$ cat config.mk
export PLATFORM = asap7
export DESIGN_NAME = alu_share_arbiter_flat
export DESIGN_NICKNAME = d
export VERILOG_FILES = /design/src/rtl/alu_share_arbiter_pkg.sv /design/src/rtl/alu_share_arbiter_if.sv /design/src/rtl/alu_share_arbiter_alu_core.sv /design/src/rtl/alu_share_arbiter.sv /design/src/flat_wrapper.sv
export SDC_FILE = /design/constraint.sdc
export NUM_CORES = 1
export LEC_CHECK = 0
export BUFFER_PORTS_ARGS = -buffer_cell BUFx2_ASAP7_75t_R
export CAP_MARGIN = 20
export CORE_MARGIN = 1
export CORE_UTILIZATION = 40
export CORNER = TC
export CTS_CLUSTER_DIAMETER = 30
export DETAILED_ROUTE_END_ITERATION = 7
export PLACE_DENSITY = 0.58
export SLEW_MARGIN = 15
export SYNTH_ARGS = -nofsm -noshare
export SYNTH_HDL_FRONTEND = slang
export SYNTH_HIERARCHICAL = 1
export SYNTH_MINIMUM_KEEP_SIZE = 0
export SYNTH_SLANG_ARGS = --single-unit
$ cat constraint.sdc
# times in ps, capacitances in fF
create_clock -name clk -period 1343 [get_ports clk]
set_input_delay 67.15 -clock clk [delete_from_list [all_inputs] [get_ports clk]]
set_output_delay 67.15 -clock clk [all_outputs]
set_load 1 [all_outputs]
$ cat src/rtl/alu_share_arbiter_pkg.sv
`default_nettype none
// ============================================================================
// Module   : alu_share_arbiter_pkg
// Purpose  : Op codes and request record shared by the ALU-sharing arbiter.
// Revision : 1.0
// ============================================================================
package alu_share_arbiter_pkg;

  typedef logic [4:0] op_t;

  localparam op_t OP_ADD  = 5'd0;
  localparam op_t OP_SUB  = 5'd1;
  localparam op_t OP_AND  = 5'd2;
  localparam op_t OP_OR   = 5'd3;
  localparam op_t OP_XOR  = 5'd4;
  localparam op_t OP_NOR  = 5'd5;
  localparam op_t OP_SLL  = 5'd6;
  localparam op_t OP_SRL  = 5'd7;
  localparam op_t OP_SRA  = 5'd8;
  localparam op_t OP_SLT  = 5'd9;
  localparam op_t OP_LAST = OP_SLT;

  typedef struct packed {
    op_t         conf;
    logic        sign;
    logic [31:0] in1;
    logic [31:0] in2;
  } req_t;

  function automatic logic op_supported(op_t op);
    return op <= OP_LAST;
  endfunction

endpackage
`default_nettype wire

$ cat src/rtl/alu_share_arbiter_if.sv
`default_nettype none
// ============================================================================
// Module   : alu_share_arbiter_if
// Purpose  : Two-port request/response bundle between requesters and arbiter.
// Revision : 1.0
// ============================================================================
interface alu_share_arbiter_if #(
  parameter int CNT_W = 16
);
  import alu_share_arbiter_pkg::*;

  logic             req0_valid;
  logic             req0_ready;
  op_t              req0_conf;
  logic             req0_sign;
  logic [31:0]      req0_in1;
  logic [31:0]      req0_in2;
  logic             req1_valid;
  logic             req1_ready;
  op_t              req1_conf;
  logic             req1_sign;
  logic [31:0]      req1_in1;
  logic [31:0]      req1_in2;
  logic             resp0_valid;
  logic [31:0]      resp0_result;
  logic             resp0_err;
  logic             resp1_valid;
  logic [31:0]      resp1_result;
  logic             resp1_err;
  logic [CNT_W-1:0] grant0_cnt;
  logic [CNT_W-1:0] grant1_cnt;

  modport master (
    output req0_valid, req0_conf, req0_sign, req0_in1, req0_in2,
    output req1_valid, req1_conf, req1_sign, req1_in1, req1_in2,
    input  req0_ready, req1_ready,
    input  resp0_valid, resp0_result, resp0_err,
    input  resp1_valid, resp1_result, resp1_err,
    input  grant0_cnt, grant1_cnt
  );

  modport slave (
    input  req0_valid, req0_conf, req0_sign, req0_in1, req0_in2,
    input  req1_valid, req1_conf, req1_sign, req1_in1, req1_in2,
    output req0_ready, req1_ready,
    output resp0_valid, resp0_result, resp0_err,
    output resp1_valid, resp1_result, resp1_err,
    output grant0_cnt, grant1_cnt
  );

endinterface
`default_nettype wire

$ cat src/rtl/alu_share_arbiter_alu_core.sv
`default_nettype none
// ============================================================================
// Module   : alu_core
// Purpose  : Purely combinational 32-bit ALU with unsupported-op flag.
// Revision : 1.0
// ============================================================================
module alu_core
  import alu_share_arbiter_pkg::*;
(
  input  req_t        req_i,
  output logic [31:0] result_o,
  output logic        err_o
);

  logic       w_big_shift;
  logic [4:0] w_shamt;
  logic       w_lt;

  // Any set bit above bit 4 means the amount is 32 or more.
  assign w_big_shift = |req_i.in1[31:5];
  assign w_shamt     = req_i.in1[4:0];
  assign w_lt        = req_i.sign ? ($signed(req_i.in1) < $signed(req_i.in2))
                                  : (req_i.in1 < req_i.in2);

  always_comb begin
    result_o = 32'h0;
    err_o    = !op_supported(req_i.conf);
    case (req_i.conf)
      OP_ADD: result_o = req_i.in1 + req_i.in2;
      OP_SUB: result_o = req_i.in1 - req_i.in2;
      OP_AND: result_o = req_i.in1 & req_i.in2;
      OP_OR:  result_o = req_i.in1 | req_i.in2;
      OP_XOR: result_o = req_i.in1 ^ req_i.in2;
      OP_NOR: result_o = ~(req_i.in1 | req_i.in2);
      OP_SLL: result_o = w_big_shift ? 32'h0 : (req_i.in2 << w_shamt);
      OP_SRL: result_o = w_big_shift ? 32'h0 : (req_i.in2 >> w_shamt);
      OP_SRA: result_o = w_big_shift ? {32{req_i.in2[31]}}
                                     : $unsigned($signed(req_i.in2) >>> w_shamt);
      OP_SLT: result_o = {31'h0, w_lt};
      default: result_o = 32'h0;
    endcase
  end

endmodule
`default_nettype wire

$ cat src/rtl/alu_share_arbiter.sv
`default_nettype none
// ============================================================================
// Module   : alu_share_arbiter
// Purpose  : Shares one ALU between two requesters, registered 1-cycle reply.
// Revision : 1.0
// ============================================================================
module alu_share_arbiter
  import alu_share_arbiter_pkg::*;
#(
  parameter bit FIXED_PRIO = 1'b0,
  parameter int CNT_W      = 16
) (
  input  wire logic         clk,
  input  wire logic         reset,
  alu_share_arbiter_if.slave bus
);

  logic [1:0]  valid;
  req_t        req [2];
  logic [1:0]  grant;
  logic        last_grant_q;
  logic        last_grant_d;
  req_t        alu_req;
  logic [31:0] alu_result;
  logic        alu_err;

  assign valid[0] = bus.req0_valid;
  assign valid[1] = bus.req1_valid;
  assign req[0]   = '{conf: bus.req0_conf, sign: bus.req0_sign,
                      in1: bus.req0_in1, in2: bus.req0_in2};
  assign req[1]   = '{conf: bus.req1_conf, sign: bus.req1_sign,
                      in1: bus.req1_in1, in2: bus.req1_in2};

  // last_grant_q==1 means port 1 won last, so port 0 takes the next tie.
  always_comb begin
    grant = 2'b00;
    if (reset) begin
      if (valid[0] && (!valid[1] || FIXED_PRIO || last_grant_q)) begin
        grant[0] = 1'b1;
      end else if (valid[1]) begin
        grant[1] = 1'b1;
      end
    end
  end

  assign last_grant_d = (|grant) ? grant[1] : last_grant_q;
  assign alu_req      = grant[1] ? req[1] : req[0];

  alu_core u_alu (
    .req_i    (alu_req),
    .result_o (alu_result),
    .err_o    (alu_err)
  );

  always_ff @(posedge clk) begin
    if (!reset) begin
      last_grant_q <= 1'b1;
    end else begin
      last_grant_q <= last_grant_d;
    end
  end

  for (genvar p = 0; p < 2; p++) begin : g_port
    logic             resp_valid_q;
    logic [31:0]      resp_result_q;
    logic             resp_err_q;
    logic [CNT_W-1:0] cnt_q;
    logic [CNT_W-1:0] cnt_d;

    assign cnt_d = (cnt_q == {CNT_W{1'b1}}) ? cnt_q : cnt_q + CNT_W'(1);

    always_ff @(posedge clk) begin
      if (!reset) begin
        resp_valid_q  <= 1'b0;
        resp_result_q <= 32'h0;
        resp_err_q    <= 1'b0;
        cnt_q         <= '0;
      end else begin
        resp_valid_q <= grant[p];
        if (grant[p]) begin
          resp_result_q <= alu_result;
          resp_err_q    <= alu_err;
          cnt_q         <= cnt_d;
        end
      end
    end
  end

  assign bus.req0_ready   = grant[0];
  assign bus.req1_ready   = grant[1];
  assign bus.resp0_valid  = g_port[0].resp_valid_q;
  assign bus.resp0_result = g_port[0].resp_result_q;
  assign bus.resp0_err    = g_port[0].resp_err_q;
  assign bus.resp1_valid  = g_port[1].resp_valid_q;
  assign bus.resp1_result = g_port[1].resp_result_q;
  assign bus.resp1_err    = g_port[1].resp_err_q;
  assign bus.grant0_cnt   = g_port[0].cnt_q;
  assign bus.grant1_cnt   = g_port[1].cnt_q;

endmodule
`default_nettype wire

$ cat src/flat_wrapper.sv
// flat-port wrapper written by rule: the top's interface ports become plain ports
module alu_share_arbiter_flat import alu_share_arbiter_pkg::*;
#(
  parameter bit FIXED_PRIO = 1'b0,
  parameter int CNT_W      = 16
)
  (clk, reset, bus_req0_valid, bus_req0_conf, bus_req0_sign, bus_req0_in1, bus_req0_in2, bus_req1_valid, bus_req1_conf, bus_req1_sign, bus_req1_in1, bus_req1_in2, bus_req0_ready, bus_req1_ready, bus_resp0_valid, bus_resp0_result, bus_resp0_err, bus_resp1_valid, bus_resp1_result, bus_resp1_err, bus_grant0_cnt, bus_grant1_cnt);
  alu_share_arbiter_if #(.CNT_W(CNT_W)) bus_i ();
  input  wire logic clk;
  input  wire logic reset;
  input wire logic [$bits(bus_i.req0_valid)-1:0] bus_req0_valid;
  input wire logic [$bits(bus_i.req0_conf)-1:0] bus_req0_conf;
  input wire logic [$bits(bus_i.req0_sign)-1:0] bus_req0_sign;
  input wire logic [$bits(bus_i.req0_in1)-1:0] bus_req0_in1;
  input wire logic [$bits(bus_i.req0_in2)-1:0] bus_req0_in2;
  input wire logic [$bits(bus_i.req1_valid)-1:0] bus_req1_valid;
  input wire logic [$bits(bus_i.req1_conf)-1:0] bus_req1_conf;
  input wire logic [$bits(bus_i.req1_sign)-1:0] bus_req1_sign;
  input wire logic [$bits(bus_i.req1_in1)-1:0] bus_req1_in1;
  input wire logic [$bits(bus_i.req1_in2)-1:0] bus_req1_in2;
  output wire logic [$bits(bus_i.req0_ready)-1:0] bus_req0_ready;
  output wire logic [$bits(bus_i.req1_ready)-1:0] bus_req1_ready;
  output wire logic [$bits(bus_i.resp0_valid)-1:0] bus_resp0_valid;
  output wire logic [$bits(bus_i.resp0_result)-1:0] bus_resp0_result;
  output wire logic [$bits(bus_i.resp0_err)-1:0] bus_resp0_err;
  output wire logic [$bits(bus_i.resp1_valid)-1:0] bus_resp1_valid;
  output wire logic [$bits(bus_i.resp1_result)-1:0] bus_resp1_result;
  output wire logic [$bits(bus_i.resp1_err)-1:0] bus_resp1_err;
  output wire logic [$bits(bus_i.grant0_cnt)-1:0] bus_grant0_cnt;
  output wire logic [$bits(bus_i.grant1_cnt)-1:0] bus_grant1_cnt;
  assign bus_i.req0_valid = bus_req0_valid;
  assign bus_i.req0_conf = bus_req0_conf;
  assign bus_i.req0_sign = bus_req0_sign;
  assign bus_i.req0_in1 = bus_req0_in1;
  assign bus_i.req0_in2 = bus_req0_in2;
  assign bus_i.req1_valid = bus_req1_valid;
  assign bus_i.req1_conf = bus_req1_conf;
  assign bus_i.req1_sign = bus_req1_sign;
  assign bus_i.req1_in1 = bus_req1_in1;
  assign bus_i.req1_in2 = bus_req1_in2;
  assign bus_req0_ready = bus_i.req0_ready;
  assign bus_req1_ready = bus_i.req1_ready;
  assign bus_resp0_valid = bus_i.resp0_valid;
  assign bus_resp0_result = bus_i.resp0_result;
  assign bus_resp0_err = bus_i.resp0_err;
  assign bus_resp1_valid = bus_i.resp1_valid;
  assign bus_resp1_result = bus_i.resp1_result;
  assign bus_resp1_err = bus_i.resp1_err;
  assign bus_grant0_cnt = bus_i.grant0_cnt;
  assign bus_grant1_cnt = bus_i.grant1_cnt;
  alu_share_arbiter #(.FIXED_PRIO(FIXED_PRIO), .CNT_W(CNT_W)) u_core (.clk(clk), .reset(reset), .bus(bus_i));
endmodule
* After elaboration in Yosys (flattened, before gate mapping) *
Cells that the tools add are included.

cells by class
  reductions and logical operators = 9
  eq/ne operators = 11
  shift-type cells = 3
  bitwise gates (word level) = 6
  mux-type cells = 10
  $add $sub $neg = 4
  magnitude comparators = 3

operators by type and width
  operator                                                                          count
  32-bit one-hot mux with 10 select lines                                           1
  32-bit 2-to-1 mux                                                                 3
  70-bit 2-to-1 mux                                                                 1
  32-bit less-than comparator                                                       2
  16-bit by 1-bit adder with 16-bit output, second input constant                   2
  32-bit adder                                                                      1
  32-bit AND                                                                        1
  16-bit equality test, second input constant                                       2
  32-bit NOT                                                                        1
  32-bit bitwise OR                                                                 1
  32-bit by 5-bit left shift with 32-bit output                                     1
  32-bit by 5-bit right shift with 32-bit output                                    1
  32-bit by 5-bit >>> shifter with 32-bit output                                    1
  32-bit subtractor                                                                 1
  32-bit XOR                                                                        1
  27-bit OR reduction                                                               1
  5-bit by 3-bit equality test with 1-bit output, second input constant             4
  5-bit by 2-bit equality test with 1-bit output, second input constant             2
  5-bit by 4-bit equality test with 1-bit output, second input constant             2
  5-bit by 1-bit equality test with 1-bit output, second input constant             1
  5-bit by 4-bit less-or-equal comparator with 1-bit output, second input constant  1
  5-bit logical NOT                                                                 1
  1-bit 2-to-1 mux                                                                  4
  2-bit AND reduction                                                               2
  6 further kinds                                                                   8

word-level totals
  register bits after elaboration = 101
  word-level logic and storage cells = 55
  input bits = 144

* Longest topological paths before layout *
Gate-level depths: netlist of run 1.

  depth after elaboration = 9
  depth in mapped cells = 22

* By module *
The synthesis of run 1 kept the hierarchy.

modules (own cells, without submodules)
  module             seq. area each (um^2)  cells an instance  times used  area each (um^2)
  alu_core           0.000                  1622               1           163.602
  alu_share_arbiter  29.452                 637                1           73.235

* Worst setup path before layout of run 1 *
OpenSTA, ideal clock, no wires.

  kind = input to register
  start point = input bus_req1_valid
  end point = register u_core.g_port[0].resp_result_q[30], in the netlist u_core/bus.resp0_result[30]
  library setup time = 20.0 ps
  required time = 1323.0 ps
  cell stages on the path = 22
  arrival time = 634.2 ps
  setup slack = 688.8 ps
  path buffers = 4
  cell sequence = NAND2x1 AO21x1 BUFx2 BUFx2 BUFx2 AND2x2 AO21x1 BUFx3 INVx3 AND2x2 INVx1 FAx1 INVx1 MAJx2 MAJx2 AO221x1 AO221x1 AO21x2 AO221x1 XNOR2x2 AO221x1 AO21x1

RTL lines
  what                  line                     RTL
  from (decl)           flat_wrapper.sv:16       input wire logic [$bits(bus_i.req1_valid)-1:0] bus_req1_valid;
  to (signal assigned)  alu_share_arbiter.sv:81  resp_result_q <= alu_result;
  to (decl)             alu_share_arbiter.sv:65  logic [31:0] resp_result_q;

==> results of run 1 <==
## cell usage in the layout (no fill, tap or decap), drive strengths merged, types with 2 or more instances in the layout
cell type	netlist	layout
AO21	346	346
BUF	203	271
AND2	242	242
INV	217	221
AND3	128	128
NAND2	126	126
OA211	124	124
DFFHQN	101	101
OA21	89	89
OR3	76	76
MAJ	76	76
OAI21	62	62
NOR2	51	51
XNOR2	51	51
AO221	51	51
AO32	45	45
AOI21	43	43
OR2	40	40
OR4	39	39
XOR2	24	24
AND4	23	23
AOI211	16	16
OR5	10	10
AOI221	8	8
OAI22	8	8
NOR3	7	7
OA22	7	7
NAND3	6	6
AO22	6	6
AOI22	6	6
AO31	5	5
AO211	5	5
OA33	5	5
OA221	5	5
OA31	3	3
CKINVDC	0	2
AND5	2	2
FA	2	2
## registers in the layout (all words and copies together), names as in the netlist
register	cells
u_core/bus.grant0_cnt	16
u_core/bus.grant1_cnt	16
u_core/bus.resp0_err	1
u_core/bus.resp0_result	32
u_core/bus.resp0_valid	1
u_core/bus.resp1_err	1
u_core/bus.resp1_result	32
u_core/bus.resp1_valid	1
u_core/last_grant_q	1
## routing by layer
layer	GRT usage (%)	vias up	part of all wire, %
M7	0.09627	-	0.075
M1	-	8198	-
M5	3.325	2	3.9
M4	3.876	243	14
M3	25.27	2089	45
M2	31.53	12034	36
M6	0	2	0
## synth_stat cells (6+ instances only)
cell,count,area [sq um]
AO21x1_ASAP7_75t_R,345,30.18
AND2x2_ASAP7_75t_R,242,21.17
INVx1_ASAP7_75t_R,211,9.229
BUFx2_ASAP7_75t_R,185,13.49
AND3x1_ASAP7_75t_R,127,11.11
NAND2x1_ASAP7_75t_R,126,11.02
OA211x2_ASAP7_75t_R,124,14.46
DFFHQNx1_ASAP7_75t_R,101,29.45
OA21x2_ASAP7_75t_R,89,9.083
MAJx2_ASAP7_75t_R,76,9.973
OR3x1_ASAP7_75t_R,76,6.648
OAI21x1_ASAP7_75t_R,62,7.232
AO221x1_ASAP7_75t_R,51,7.436
NOR2x1_ASAP7_75t_R,51,4.461
XNOR2x2_ASAP7_75t_R,51,8.179
AO32x1_ASAP7_75t_R,45,5.249
AOI21x1_ASAP7_75t_R,43,5.016
OR2x2_ASAP7_75t_R,40,3.499
OR4x1_ASAP7_75t_R,36,3.674
XOR2x2_ASAP7_75t_R,24,3.849
AND4x1_ASAP7_75t_R,23,2.347
AOI211x1_ASAP7_75t_R,16,2.799
BUFx3_ASAP7_75t_R,11,0.9623
OR5x1_ASAP7_75t_R,10,1.166
AOI221x1_ASAP7_75t_R,8,1.633
OAI22x1_ASAP7_75t_R,8,1.166
NOR3x1_ASAP7_75t_R,7,1.123
OA22x2_ASAP7_75t_R,7,1.021
AO22x1_ASAP7_75t_R,6,0.7873
AOI22x1_ASAP7_75t_R,6,0.8748
NAND3x1_ASAP7_75t_R,6,0.9623
## worst paths after layout
check,from,end,slack [ps],cells after the start
min,bus_req0_valid,u_core/last_grant_q,47,3
min reg2reg,u_core/bus.grant1_cnt[15],u_core/bus.grant1_cnt[15],58,1
max,reset,u_core/bus.resp1_result[15],331,15
max reg2reg,u_core/last_grant_q,u_core/bus.resp1_result[15],359,14
## critical path, delay by kind of cell
kind	cells	cell delay [ps]
AO/OA/AOI/OAI	8	429
AND/OR/NAND/NOR	4	160
buffers and inverters	3	309
## cell type report
type                            instances  area (sq um)
Clock buffer                           10         2.012
Clock inverter                          6         1.021
Fill cell                            3164         334.4
Inverter                              217         9.637
Multi-Input combinational cell       1738         182.5
Sequential cell                       101         29.45
Tap cell                              178         5.190
Timing Repair Buffer                  261         19.73
## logic make-up (layout without fill, tap and decap cells)
group | count (synthesis) | in the layout | synth area share (%)
XOR/XNOR | 75 | 75 | 5.079
adder cells (fa/ha/maj) | 78 | 78 | 4.383
flip-flops | 101 | 101 | 12.44
AO/OA/AOI/OAI | 835 | 835 | 38.89
AND/OR/NAND/NOR | 750 | 750 | 28.66
buffers and inverters | 420 | 494 | 10.56
## metrics by stage
stage / power [W] / worst slack [ps] / instances / instance area (sq um)
after floorplan: 0.0003341 / 688.8 / 2259 / 236.8
final: 0.0004427 / 331.2 / 2511 / 249.5
after global placement: 0.0003734 / 322.0 / 2494 / 246.0
after global routing: 0.0004551 / 311.1 / 2511 / 249.5
after detailed placement: 0.0003743 / 306.3 / 2494 / 246.0
after CTS: 0.0004393 / 365.6 / 2510 / 249.1
## power groups by stage
| stage | Clock [W] | Sequential [W] | Combinational, W |
|---|---|---|---|
| floorplan | 0 | 0.000103 | 0.000231 |
| global placement | 0 | 0.000103 | 0.000270 |
| detailed placement | 0 | 0.000103 | 0.000271 |
| CTS | 0.0000678 | 0.0000996 | 0.000272 |
| global route | 0.0000702 | 0.0000997 | 0.000285 |
| finish | 0.0000671 | 0.0000995 | 0.000276 |
==> run summary, run 1 <==
Traced cell by cell, the critical path runs through BUFx2 -> NAND2x1 -> AO21x2 -> INVx3 -> AO21x2 -> INVx2 -> AO21x1 -> AO222x2 -> OA211x2 -> OR3x1 -> AND3x1 -> AO221x1 -> OA21x2 -> OR5x1 -> AO21x1. The first global-routing pass estimated 11510 um of wire. The tools report the initial standard-cell utilization of the core as 40.56%. The routed design uses 3636 um of M3 wire. The async set-reset flop share out of synthesis is 0%. Count of buffers from port buffering: 245. The layout-stage area growth over the synthesis result was 5.343%; the number of max-slew violations in the final report was 0. Synthesis instantiated 46 different standard cells from the library. When the netlist entered floorplanning its net count stood at 2405. Setup repair after global routing left no endpoint under its margin. The clock edge transition at the registers on the reported setup and hold paths came out at 20 ps.

The total power divided by cell area was 1775 nW/um^2; the summed instance area of the synthesized netlist was 236.8 sq um. The prevailing post-synth register cell was DFFHQNx1_ASAP7_75t_R. Final worst-path cycle share: 75.34%. Derived from the worst setup path, the maximum achievable clock frequency is 988.3 MHz.

The clock network latency to the later pin of the worst-skew pair was 57 ps; the final antenna diode count was 0. For the worst setup path, the data arrival time is 1063 ps. Once detail routing completed, the nets flagged for antenna violations numbered 0. For this run, the slowest stage of the critical path takes 127 ps.

The path class of the tightest hold or removal check is input pin to register. STA classifies the critical path startpoint as an input pin. In this run the worst path has a maximum fanout of 77.

After synthesis, the mean cell area works out to 0.1048 sq um. The flop and latch count out of synthesis is 101. From bottom edge to top edge, the die measures 26.33 um. The number of synthesis warnings was 34. The overall die area came out at 693.4 sq um. Root buffer cell: BUFx8_ASAP7_75t_R. For the final weighted congestion of routability-driven global placement, the log shows 0.6923. In this run the deepest clock path goes through 2 buffers. The logs give 5 for the count of TritonRoute iterations in the first routing pass and 7992 um for the overall routed net length. The tool flagged a number of max-cap violations equal to 0. The utilization after layout is 42.73%. The total setup violations reported at the end of the flow was 0; the number of gates resized after CTS was 0.

The tools report the kind of end point of the critical path as a register. For this run, design rule violations remaining after detail routing come to 0. In the global route stage, overall resource usage came out at 13.16%. The run gives 217.8 nW as the leakage power of the design. For the total clock buffers created by CTS, the log shows 9. Internal power comes to 0.0002561 W.

The wire length per cell after detailed routing is 3.183 um, and the aggregate global routing overflow is 0. The slowest stage of the critical path is the AO21x2_ASAP7_75t_R cell. Across all hold checks on the routed design, the worst slack comes to 46.87 ps.

The logs give 0 for the hold violation total from the final report and 2890 um for the M2 layer wirelength in the final routing. Across the VDD grid, the largest voltage drop is 0.7365 mV. At the pin with the least slew margin, the transition time is 270.9 ps. For the clock sink count, the log shows 101. The tools report the accumulated negative setup slack as 0 ps. Number of standard cells after synthesis: 2259. The share of total power consumed by net switching was 42.11%. For this block, the initial DRC count from the detailed router was 702.

Summed over all nets, wire length on M4 after detailed routing comes to 1142 um. Per report_power, the sequential group accounts for 22.5% of the total. Dividing the detail-routed via count by the number of cells gives 8.988.

In this run, post-CTS hold repair placed 0 buffers. The number of global-route vias before repair was 19085; the CTS H-tree depth was 3. In this run the core area contains 89 standard-cell rows.

Of the synthesized area, sequential elements account for 12.44%. For the clock tree skew after final layout, the log shows 3.629 ps. Pin placement for this block handled 246 I/O pins. The worst setup path is of the input pin to register kind.

Combinational logic burns 62.4% of the power. The critical path data required time came out at 1394 ps. The floorplan step defined a core boundary enclosing 583.9 sq um. The final period demand of the worst path is 1012 ps.

In this run the tightest slew margin relative to its limit is 15.33%. The detailed placement HPWL came out at 6253 um. The tools report the part of the total power dissipated in the clock network as 15.2%. The run gives 2474 as the net count of the finished layout. The fraction of final layout cells with drive strength greater than 1 is 41.66%.

TritonCTS built the clock tree. The flow ran to the end, and the final reports show no timing, DRC or antenna violations. The die width is 26.33 um, and the pin count of the biggest net entering global routing is 136. Once the clock tree was built, the setup fixing pass inserted 0 buffers. Summed over all nets, the switching power comes to 0.0001865 W.

The routed layout has 22568 vias.
(Power assumes the default switching activity.)
==> run 2: changes to the inputs <==
==> constraint.sdc (replaced) <==
# times in ps, capacitances in fF
create_clock -name clk -period 1010 [get_ports clk]
set_input_delay 50.5 -clock clk [delete_from_list [all_inputs] [get_ports clk]]
set_output_delay 50.5 -clock clk [all_outputs]
set_load 1 [all_outputs]
==> run 2 against run 1 <==
Against the previous run: the flow now finishes with violations (max-slew violations); setup slack got worse by 180 ps; cell count shrank 0.16%; sequential share of layout area about the same; non-clock buffer count down 2; combinational power up 33%; die area unchanged; via count down 0.34%; clock skew increased by 0.21 ps; critical path depth rose by 1.
==> run summary, run 2 (same netlist as run 1, synthesis figures left out) <==
The tools report the kind of end point of the critical path as a register. The run finished, with violations left. The highest cell delay on the worst timing path was 132 ps; the number of vias in the routed layout was 22492. From bottom edge to top edge, the die measures 26.33 um.

The run gives 0 as the hold violation total from the final report. Leaving out fill and tap cells, the most frequent cell in the layout is AO21x1_ASAP7_75t_R. The logs give 583.9 sq um for the core area and 101 for the clock sink count.

In the routed design, unresolved DRC markers number 0. Entering global routing, the biggest net connects 134 pins. Summing all placed instances gives a cell area of 246.0 sq um. Across the VDD grid, the largest voltage drop is 0.9995 mV. The tools report the accumulated negative setup slack as 0 ps. In this run the deepest clock path goes through 2 buffers. Hold repair after CTS inserted 0 buffers. Detailed placement finished with a half-perimeter wire length of 6203 um. The logs give 0 for the antenna violation net count after detailed routing and 89 for the standard-cell row count.

Setup repair after global routing left no endpoint under its margin. The library cells used most frequently in the layout, excluding fill and tap cells, are AO21x1_ASAP7_75t_R (340), BUFx2_ASAP7_75t_R (246), AND2x2_ASAP7_75t_R (242), INVx1_ASAP7_75t_R (209), AND3x1_ASAP7_75t_R (127). Traced cell by cell, the critical path runs through INVx1 -> AO21x2 -> INVx3 -> BUFx6f -> AO21x1 -> BUFx3 -> OR4x1 -> NOR2x1 -> AND2x2 -> AO21x1 -> OAI22x1 -> AO32x1 -> OA211x2 -> OA21x2 -> OAI21x1 -> AO21x1. The fraction of final layout cells with drive strength greater than 1 works out to 41.56%. The wire length of the first global-routing pass was 11350 um. Number of global-route vias before repair: 19189. Derived from the worst setup path, the maximum achievable clock frequency is 1158 MHz.

Global routing finished with a remaining overflow of 0. The tools report the number of gates resized after CTS as 0. Data on the critical path arrives at its endpoint at 907 ps. Number of ports placed on the die boundary: 246. Setup violations remaining at the end of the flow were counted as 0.

The floorplan step defined a die boundary enclosing 693.4 sq um. The layout-stage area growth over the synthesis result is 4.992%. Clock-pin slew was measured on the worst setup and hold paths at 18 ps. The number of max-slew violations in the final report is 64, and the final period demand of the worst path is 863.5 ps. The checks that failed: max-slew violations.

Once the clock tree was built, the setup fixing pass inserted 0 buffers. The clock reaches the later pin of the worst-skew pair after 56 ps. At the pin with the least slew margin, the transition time is 394.3 ps.

At the end of routability-driven placement, the weighted congestion stood at 0.6611. The final non-filler cell area was 248.7 sq um; the wire length per cell after detailed routing was 3.142 um. The critical path in this run is classified as register to register. The nature of the critical path startpoint is a register. The tightest hold path in the finished design has a slack of 31.11 ps. The clock tree skew after final layout is 3.841 ps, and the initial standard-cell utilization of the core is 40.56%.

Max-cap violations in this run came to 0. Dividing the final minimum period by the clock period gives 85.49%. In this design, the critical path's most frequently occurring cell is AO21x1_ASAP7_75t_R.

Type of the tightest min-delay check: input pin to register. In this run the horizontal extent of the chip is 26.33 um. In this run the worst path has a maximum fanout of 51. Across the whole layout, storage elements account for 29.45 sq um.

The total routing usage reported by global routing was 12.92%. The highest-delay cell along the critical path was NOR2x1_ASAP7_75t_R. Count of buffers from port buffering: 245. CTS built an H-tree with a depth of 3. Measured against its own limit, the worst slew margin works out to -23.23%. The logs give 7878 um for the overall routed net length and 535 for the violation count after the first detailed-routing iteration. In the final layout, the multi-input gates occupy 182.5 sq um. The cell sitting at the root of the clock tree is a BUFx8_ASAP7_75t_R. Using the TritonRoute via totals, the vias-per-cell ratio works out to 8.972.

TritonCTS created 9 clock buffers. The repair_antennas step left the layout with diodes totalling 0. The critical path contains buffers and inverters numbering 4 combined. The tools report the leakage power of the design as 217.2 nW.

The filler cells instantiated in the layout total 3120. The tools report the net count of the finished layout as 2472. TritonCTS built the clock tree. On the critical path the largest part of the delay comes from simple AND/OR/NAND/NOR gates. In this run the power density over the cells is 2372 nW/um^2.

The count of TritonRoute iterations in the first routing pass is 6, and the critical path data required time is 1054 ps.
run 2: changes by cell type in the layout (fill, tap and decap cells not counted):
cell	before	now
BUFx3_ASAP7_75t_R	13	11
INVx6_ASAP7_75t_R	2	0
CKINVDCx5p33_ASAP7_75t_R	2	0
BUFx6f_ASAP7_75t_R	2	3
BUFx2_ASAP7_75t_R	245	246
run 2: worst paths after layout:
check | from | endpoint | slack, ps | cells after the start
worst min register to register | u_core/bus.grant1_cnt[15] | u_core/bus.grant1_cnt[15] | 58 | 1
worst max register to register | u_core/last_grant_q | u_core/bus.resp0_result[20] | 147 | 16
worst max-delay path | u_core/last_grant_q | u_core/bus.resp0_result[20] | 147 | 16
worst min-delay path | bus_req0_valid | u_core/last_grant_q | 31 | 3
run 2: area by class of cell:
cell class / instances / area share, %
Clock buffer: 12 / 1.014
Clock inverter: 2 / 0.05863
Inverter: 217 / 3.876
Multi-Input combinational cell: 1738 / 73.37
Sequential cell: 101 / 11.84
Tap cell: 178 / 2.087
Timing Repair Buffer: 259 / 7.746
run 2: worst reg2reg max path, stage by stage (launching register included):
cell	delay, ps
DFFHQNx1_ASAP7_75t_R	53
INVx1_ASAP7_75t_R	23
AO21x2_ASAP7_75t_R	64
INVx3_ASAP7_75t_R	87
BUFx6f_ASAP7_75t_R	89
AO21x1_ASAP7_75t_R	37
BUFx3_ASAP7_75t_R	43
OR4x1_ASAP7_75t_R	105
NOR2x1_ASAP7_75t_R	141
AND2x2_ASAP7_75t_R	50
AO21x1_ASAP7_75t_R	18
OAI22x1_ASAP7_75t_R	11
AO32x1_ASAP7_75t_R	39
OA211x2_ASAP7_75t_R	36
OA21x2_ASAP7_75t_R	21
OAI21x1_ASAP7_75t_R	12
AO21x1_ASAP7_75t_R	22
run 2: report_power, final:
part	switching (W)	total (W)	leakage, nW	internal, W
registers	0.00000220	0.000133	22.4	0.000130
logic	0.000200	0.000366	191	0.000166
clock network	0.0000391	0.0000910	3.80	0.0000519
total	0.000241	0.000590	217	0.000349
run 2: metal layers:
metal | part of all wire (%) | GRT usage (%) | routed length, um | up-vias
M3 | 46 | 24.83 | 3601 | 1950
M1 | - | - | - | 8192
M6 | 0 | 0 | 0 | 2
M4 | 14 | 4.494 | 1095 | 240
M2 | 36 | 30.39 | 2874 | 12104
M7 | 0.11 | 0.1284 | 9 | -
M5 | 3.8 | 3.147 | 296 | 4
run 2: stage by stage:
step	setup WS (ps)	total power (W)	std cells	utilization [%]
floorplan	362.0	0.0004441	2259	-
global placement	127.3	0.0004962	2493	42.13
detailed placement	114.9	0.0004974	2493	42.13
CTS	171.4	0.0005863	2507	42.58
global route	124.7	0.0006060	2507	42.58
finish	146.5	0.0005899	2507	42.58
==> run 3: changes to the inputs <==
==> constraint.sdc (replaced) <==
# times in ps, capacitances in fF
create_clock -name clk -period 1028 [get_ports clk]
set_input_delay 51.4 -clock clk [delete_from_list [all_inputs] [get_ports clk]]
set_output_delay 51.4 -clock clk [all_outputs]
set_load 1 [all_outputs]
==> run 3 against run 2 <==
Against the previous run: the run now ends clean; non-clock buffer count up 4; routed wire length up 0.30%; sequential share of layout area about the same; power down 0.42%; sequential cell count unchanged; sequential power about the same; clock-buffer cell count down 1; critical path depth down 1; critical path type is now input pin to register; largest cell class unchanged; largest power group unchanged; highest routed layer is now M5.
==> run summary, run 3 (same netlist as run 1, synthesis figures left out) <==
In the layout the commonest cells are AO21x1_ASAP7_75t_R (340), BUFx2_ASAP7_75t_R (245), AND2x2_ASAP7_75t_R (242), INVx1_ASAP7_75t_R (209), AND3x1_ASAP7_75t_R (127). Power spread over the standard cell area amounts to 2353 nW/um^2. The floorplan step defined a core boundary enclosing 583.9 sq um. The critical path data required time was 1079 ps; the fraction of final layout cells with drive strength greater than 1 was 41.71%. The flow ran to the end, and the final reports show no timing, DRC or antenna violations. Input and output buffers added on the ports amount to 245. Setup violations remaining at the end of the flow were counted as 0.

The number of design rule violations left after detail routing is 0, and the number of max-slew violations in the final report is 0. The floorplan step defined a die boundary enclosing 693.4 sq um. TritonCTS built the clock tree. Actual slew at the worst max-slew pin: 290.3 ps. After clock tree synthesis, the clock-pin slew on the worst setup and hold paths is 20 ps. For the detailed placement HPWL, the log shows 6237 um. Max-cap violations in this run came to 0.

In this run, the number of DRC markers left after iteration 0 of detailed routing was 777. The critical path start-end classification was input pin to register. The tools report the CTS H-tree depth as 3. The logs give 134 for the pin count of the biggest net entering global routing and 246 for the number of ports placed on the die boundary. Type of the tightest min-delay check: input pin to register. The kind of end point of the critical path is a register. The tools report the M3 routed wirelength as 3647 um.

The antenna violation net count after detailed routing was 0; the total routing usage reported by global routing was 13.02%. The hold violation total from the final report is 0. The standard-cell row count is 89, and the overall routed net length is 7902 um.

In this run the tightest slew margin relative to its limit is 9.290%. Final non-filler cell area: 249.7 sq um. The later pin in the worst-skew pair is clocked with a latency of 58 ps. The congestion estimate from routability-driven global placement came to 0.7008. VDD sags by at most 1.006 mV. The post-cts hold buffer count is 0, and the aggregate global routing overflow is 0.

Once the floorplan was initialized, standard cells occupied 40.56% of the core. The critical-path maximum fanout was 64. Counting the fill cells in the layout gives 3111. Cells fill 42.76% of the core in the end. The vertical die dimension works out to 26.33 um.

Dividing the detail-routed wire length by the instance count gives 3.144 um. Final antenna diode count: 0. The tools report the total length of routed M4 wires as 1148 um. The routed layout has 22526 vias. The number of global-route vias before repair came out at 19238. The root buffer cell chosen for the clock tree is BUFx8_ASAP7_75t_R. The clock passes through at most 2 buffers.

The clock tree skew after final layout was 3.807 ps. The leading cell type in the layout, fill and taps excluded was AO21x1_ASAP7_75t_R. The run gives 2862 um as the M2 layer wirelength in the final routing. The worst path uses 83.14% of the clock period. The timing-limited maximum frequency is 1170 MHz. The area growth from synthesis to layout is 5.424%. The tools report the count of TritonRoute iterations in the first routing pass as 4. The accumulated negative setup slack came out at 0 ps. The number of clock buffers added by TritonCTS is 9. For the net count of the finished layout, the log shows 2476.

Counting every sink on the clock net gives 101. The tools report the total placed instance area as 246.3 sq um. The final period demand of the worst path is 854.7 ps. The worst setup path is launched from an input pin.

Setup repair after global routing left no endpoint under its margin. The endpoint arrival time on the critical path is 906 ps, and the die width is 26.33 um. Once the clock tree was built, the setup fixing pass inserted 0 buffers. Using the TritonRoute via totals, the vias-per-cell ratio works out to 8.964.

For the leakage power of the design, the log shows 218.0 nW. The first global-routing pass estimated 11410 um of wire. Once the clock tree was built, the resizer swapped 0 gates to a different size.
==> run 3: changes by cell type in the layout (fill, tap and decap cells not counted) <==
cell,change
BUFx2_ASAP7_75t_R,-1
BUFx3_ASAP7_75t_R,+5
BUFx6f_ASAP7_75t_R,-1
CKINVDCx5p33_ASAP7_75t_R,+1
CKINVDCx6p67_ASAP7_75t_R,+1
INVx3_ASAP7_75t_R,-1
INVx5_ASAP7_75t_R,+2
==> run 3: critical path, stage by stage <==
cell	delay [ps]
BUFx2_ASAP7_75t_R	49
NAND2x1_ASAP7_75t_R	24
AO21x2_ASAP7_75t_R	63
INVx3_ASAP7_75t_R	90
AO21x2_ASAP7_75t_R	113
INVx2_ASAP7_75t_R	123
OA21x2_ASAP7_75t_R	49
AO222x2_ASAP7_75t_R	46
OA211x2_ASAP7_75t_R	41
OR3x1_ASAP7_75t_R	37
AND3x1_ASAP7_75t_R	39
AO221x1_ASAP7_75t_R	38
OA21x2_ASAP7_75t_R	19
OR5x1_ASAP7_75t_R	54
AO21x1_ASAP7_75t_R	26
==> run 3: final cells by class <==
class	count	area, sq um	share of cell area, %
Sequential cell	101	29.45	11.80
Clock buffer	11	2.449	0.9810
Inverter	217	9.637	3.860
Multi-Input combinational cell	1738	182.5	73.07
Tap cell	178	5.190	2.079
Clock inverter	5	0.9477	0.3796
Timing Repair Buffer	263	19.55	7.831
==> run 3: through the flow <==
step	hold WS [ps]	instances	power [W]	setup WS, ps
after detailed placement	58.20	2497	0.0004885	125.2
after global routing	28.93	2513	0.0006033	140.1
after global placement	57.40	2497	0.0004872	138.6
after floorplan	54.71	2259	0.0004364	380.0
after CTS	29.16	2513	0.0005828	183.7
final	30.55	2513	0.0005874	173.3
==> run 3: routing by layer <==
layer | global-route usage, % | up-vias | part of all wire (%)
M3 | 25.38 | 2052 | 46
M5 | 2.647 | 0 | 3.1
M2 | 30.78 | 12058 | 36
M1 | - | 8202 | -
M7 | 0 | - | 0
M4 | 4.483 | 214 | 15
M6 | 0 | 0 | 0
==> run 3: path summary, 6_finish.rpt <==
path | from | to | slack [ps] | depth (start not counted)
setup / recovery | reset | u_core/bus.resp1_result[15] | 173 | 15
hold / removal | bus_req0_valid | u_core/last_grant_q | 31 | 3
setup reg to reg | u_core/last_grant_q | u_core/bus.resp1_result[15] | 178 | 14
hold reg to reg | u_core/bus.grant1_cnt[15] | u_core/bus.grant1_cnt[15] | 58 | 1
==> run 3: power breakdown <==
group	internal [W]	switching, W	total [W]	leakage [nW]
combinational	0.000163	0.000197	0.000360	191
sequential	0.000128	0.00000219	0.000130	22.4
clock	0.0000525	0.0000449	0.0000974	4.23
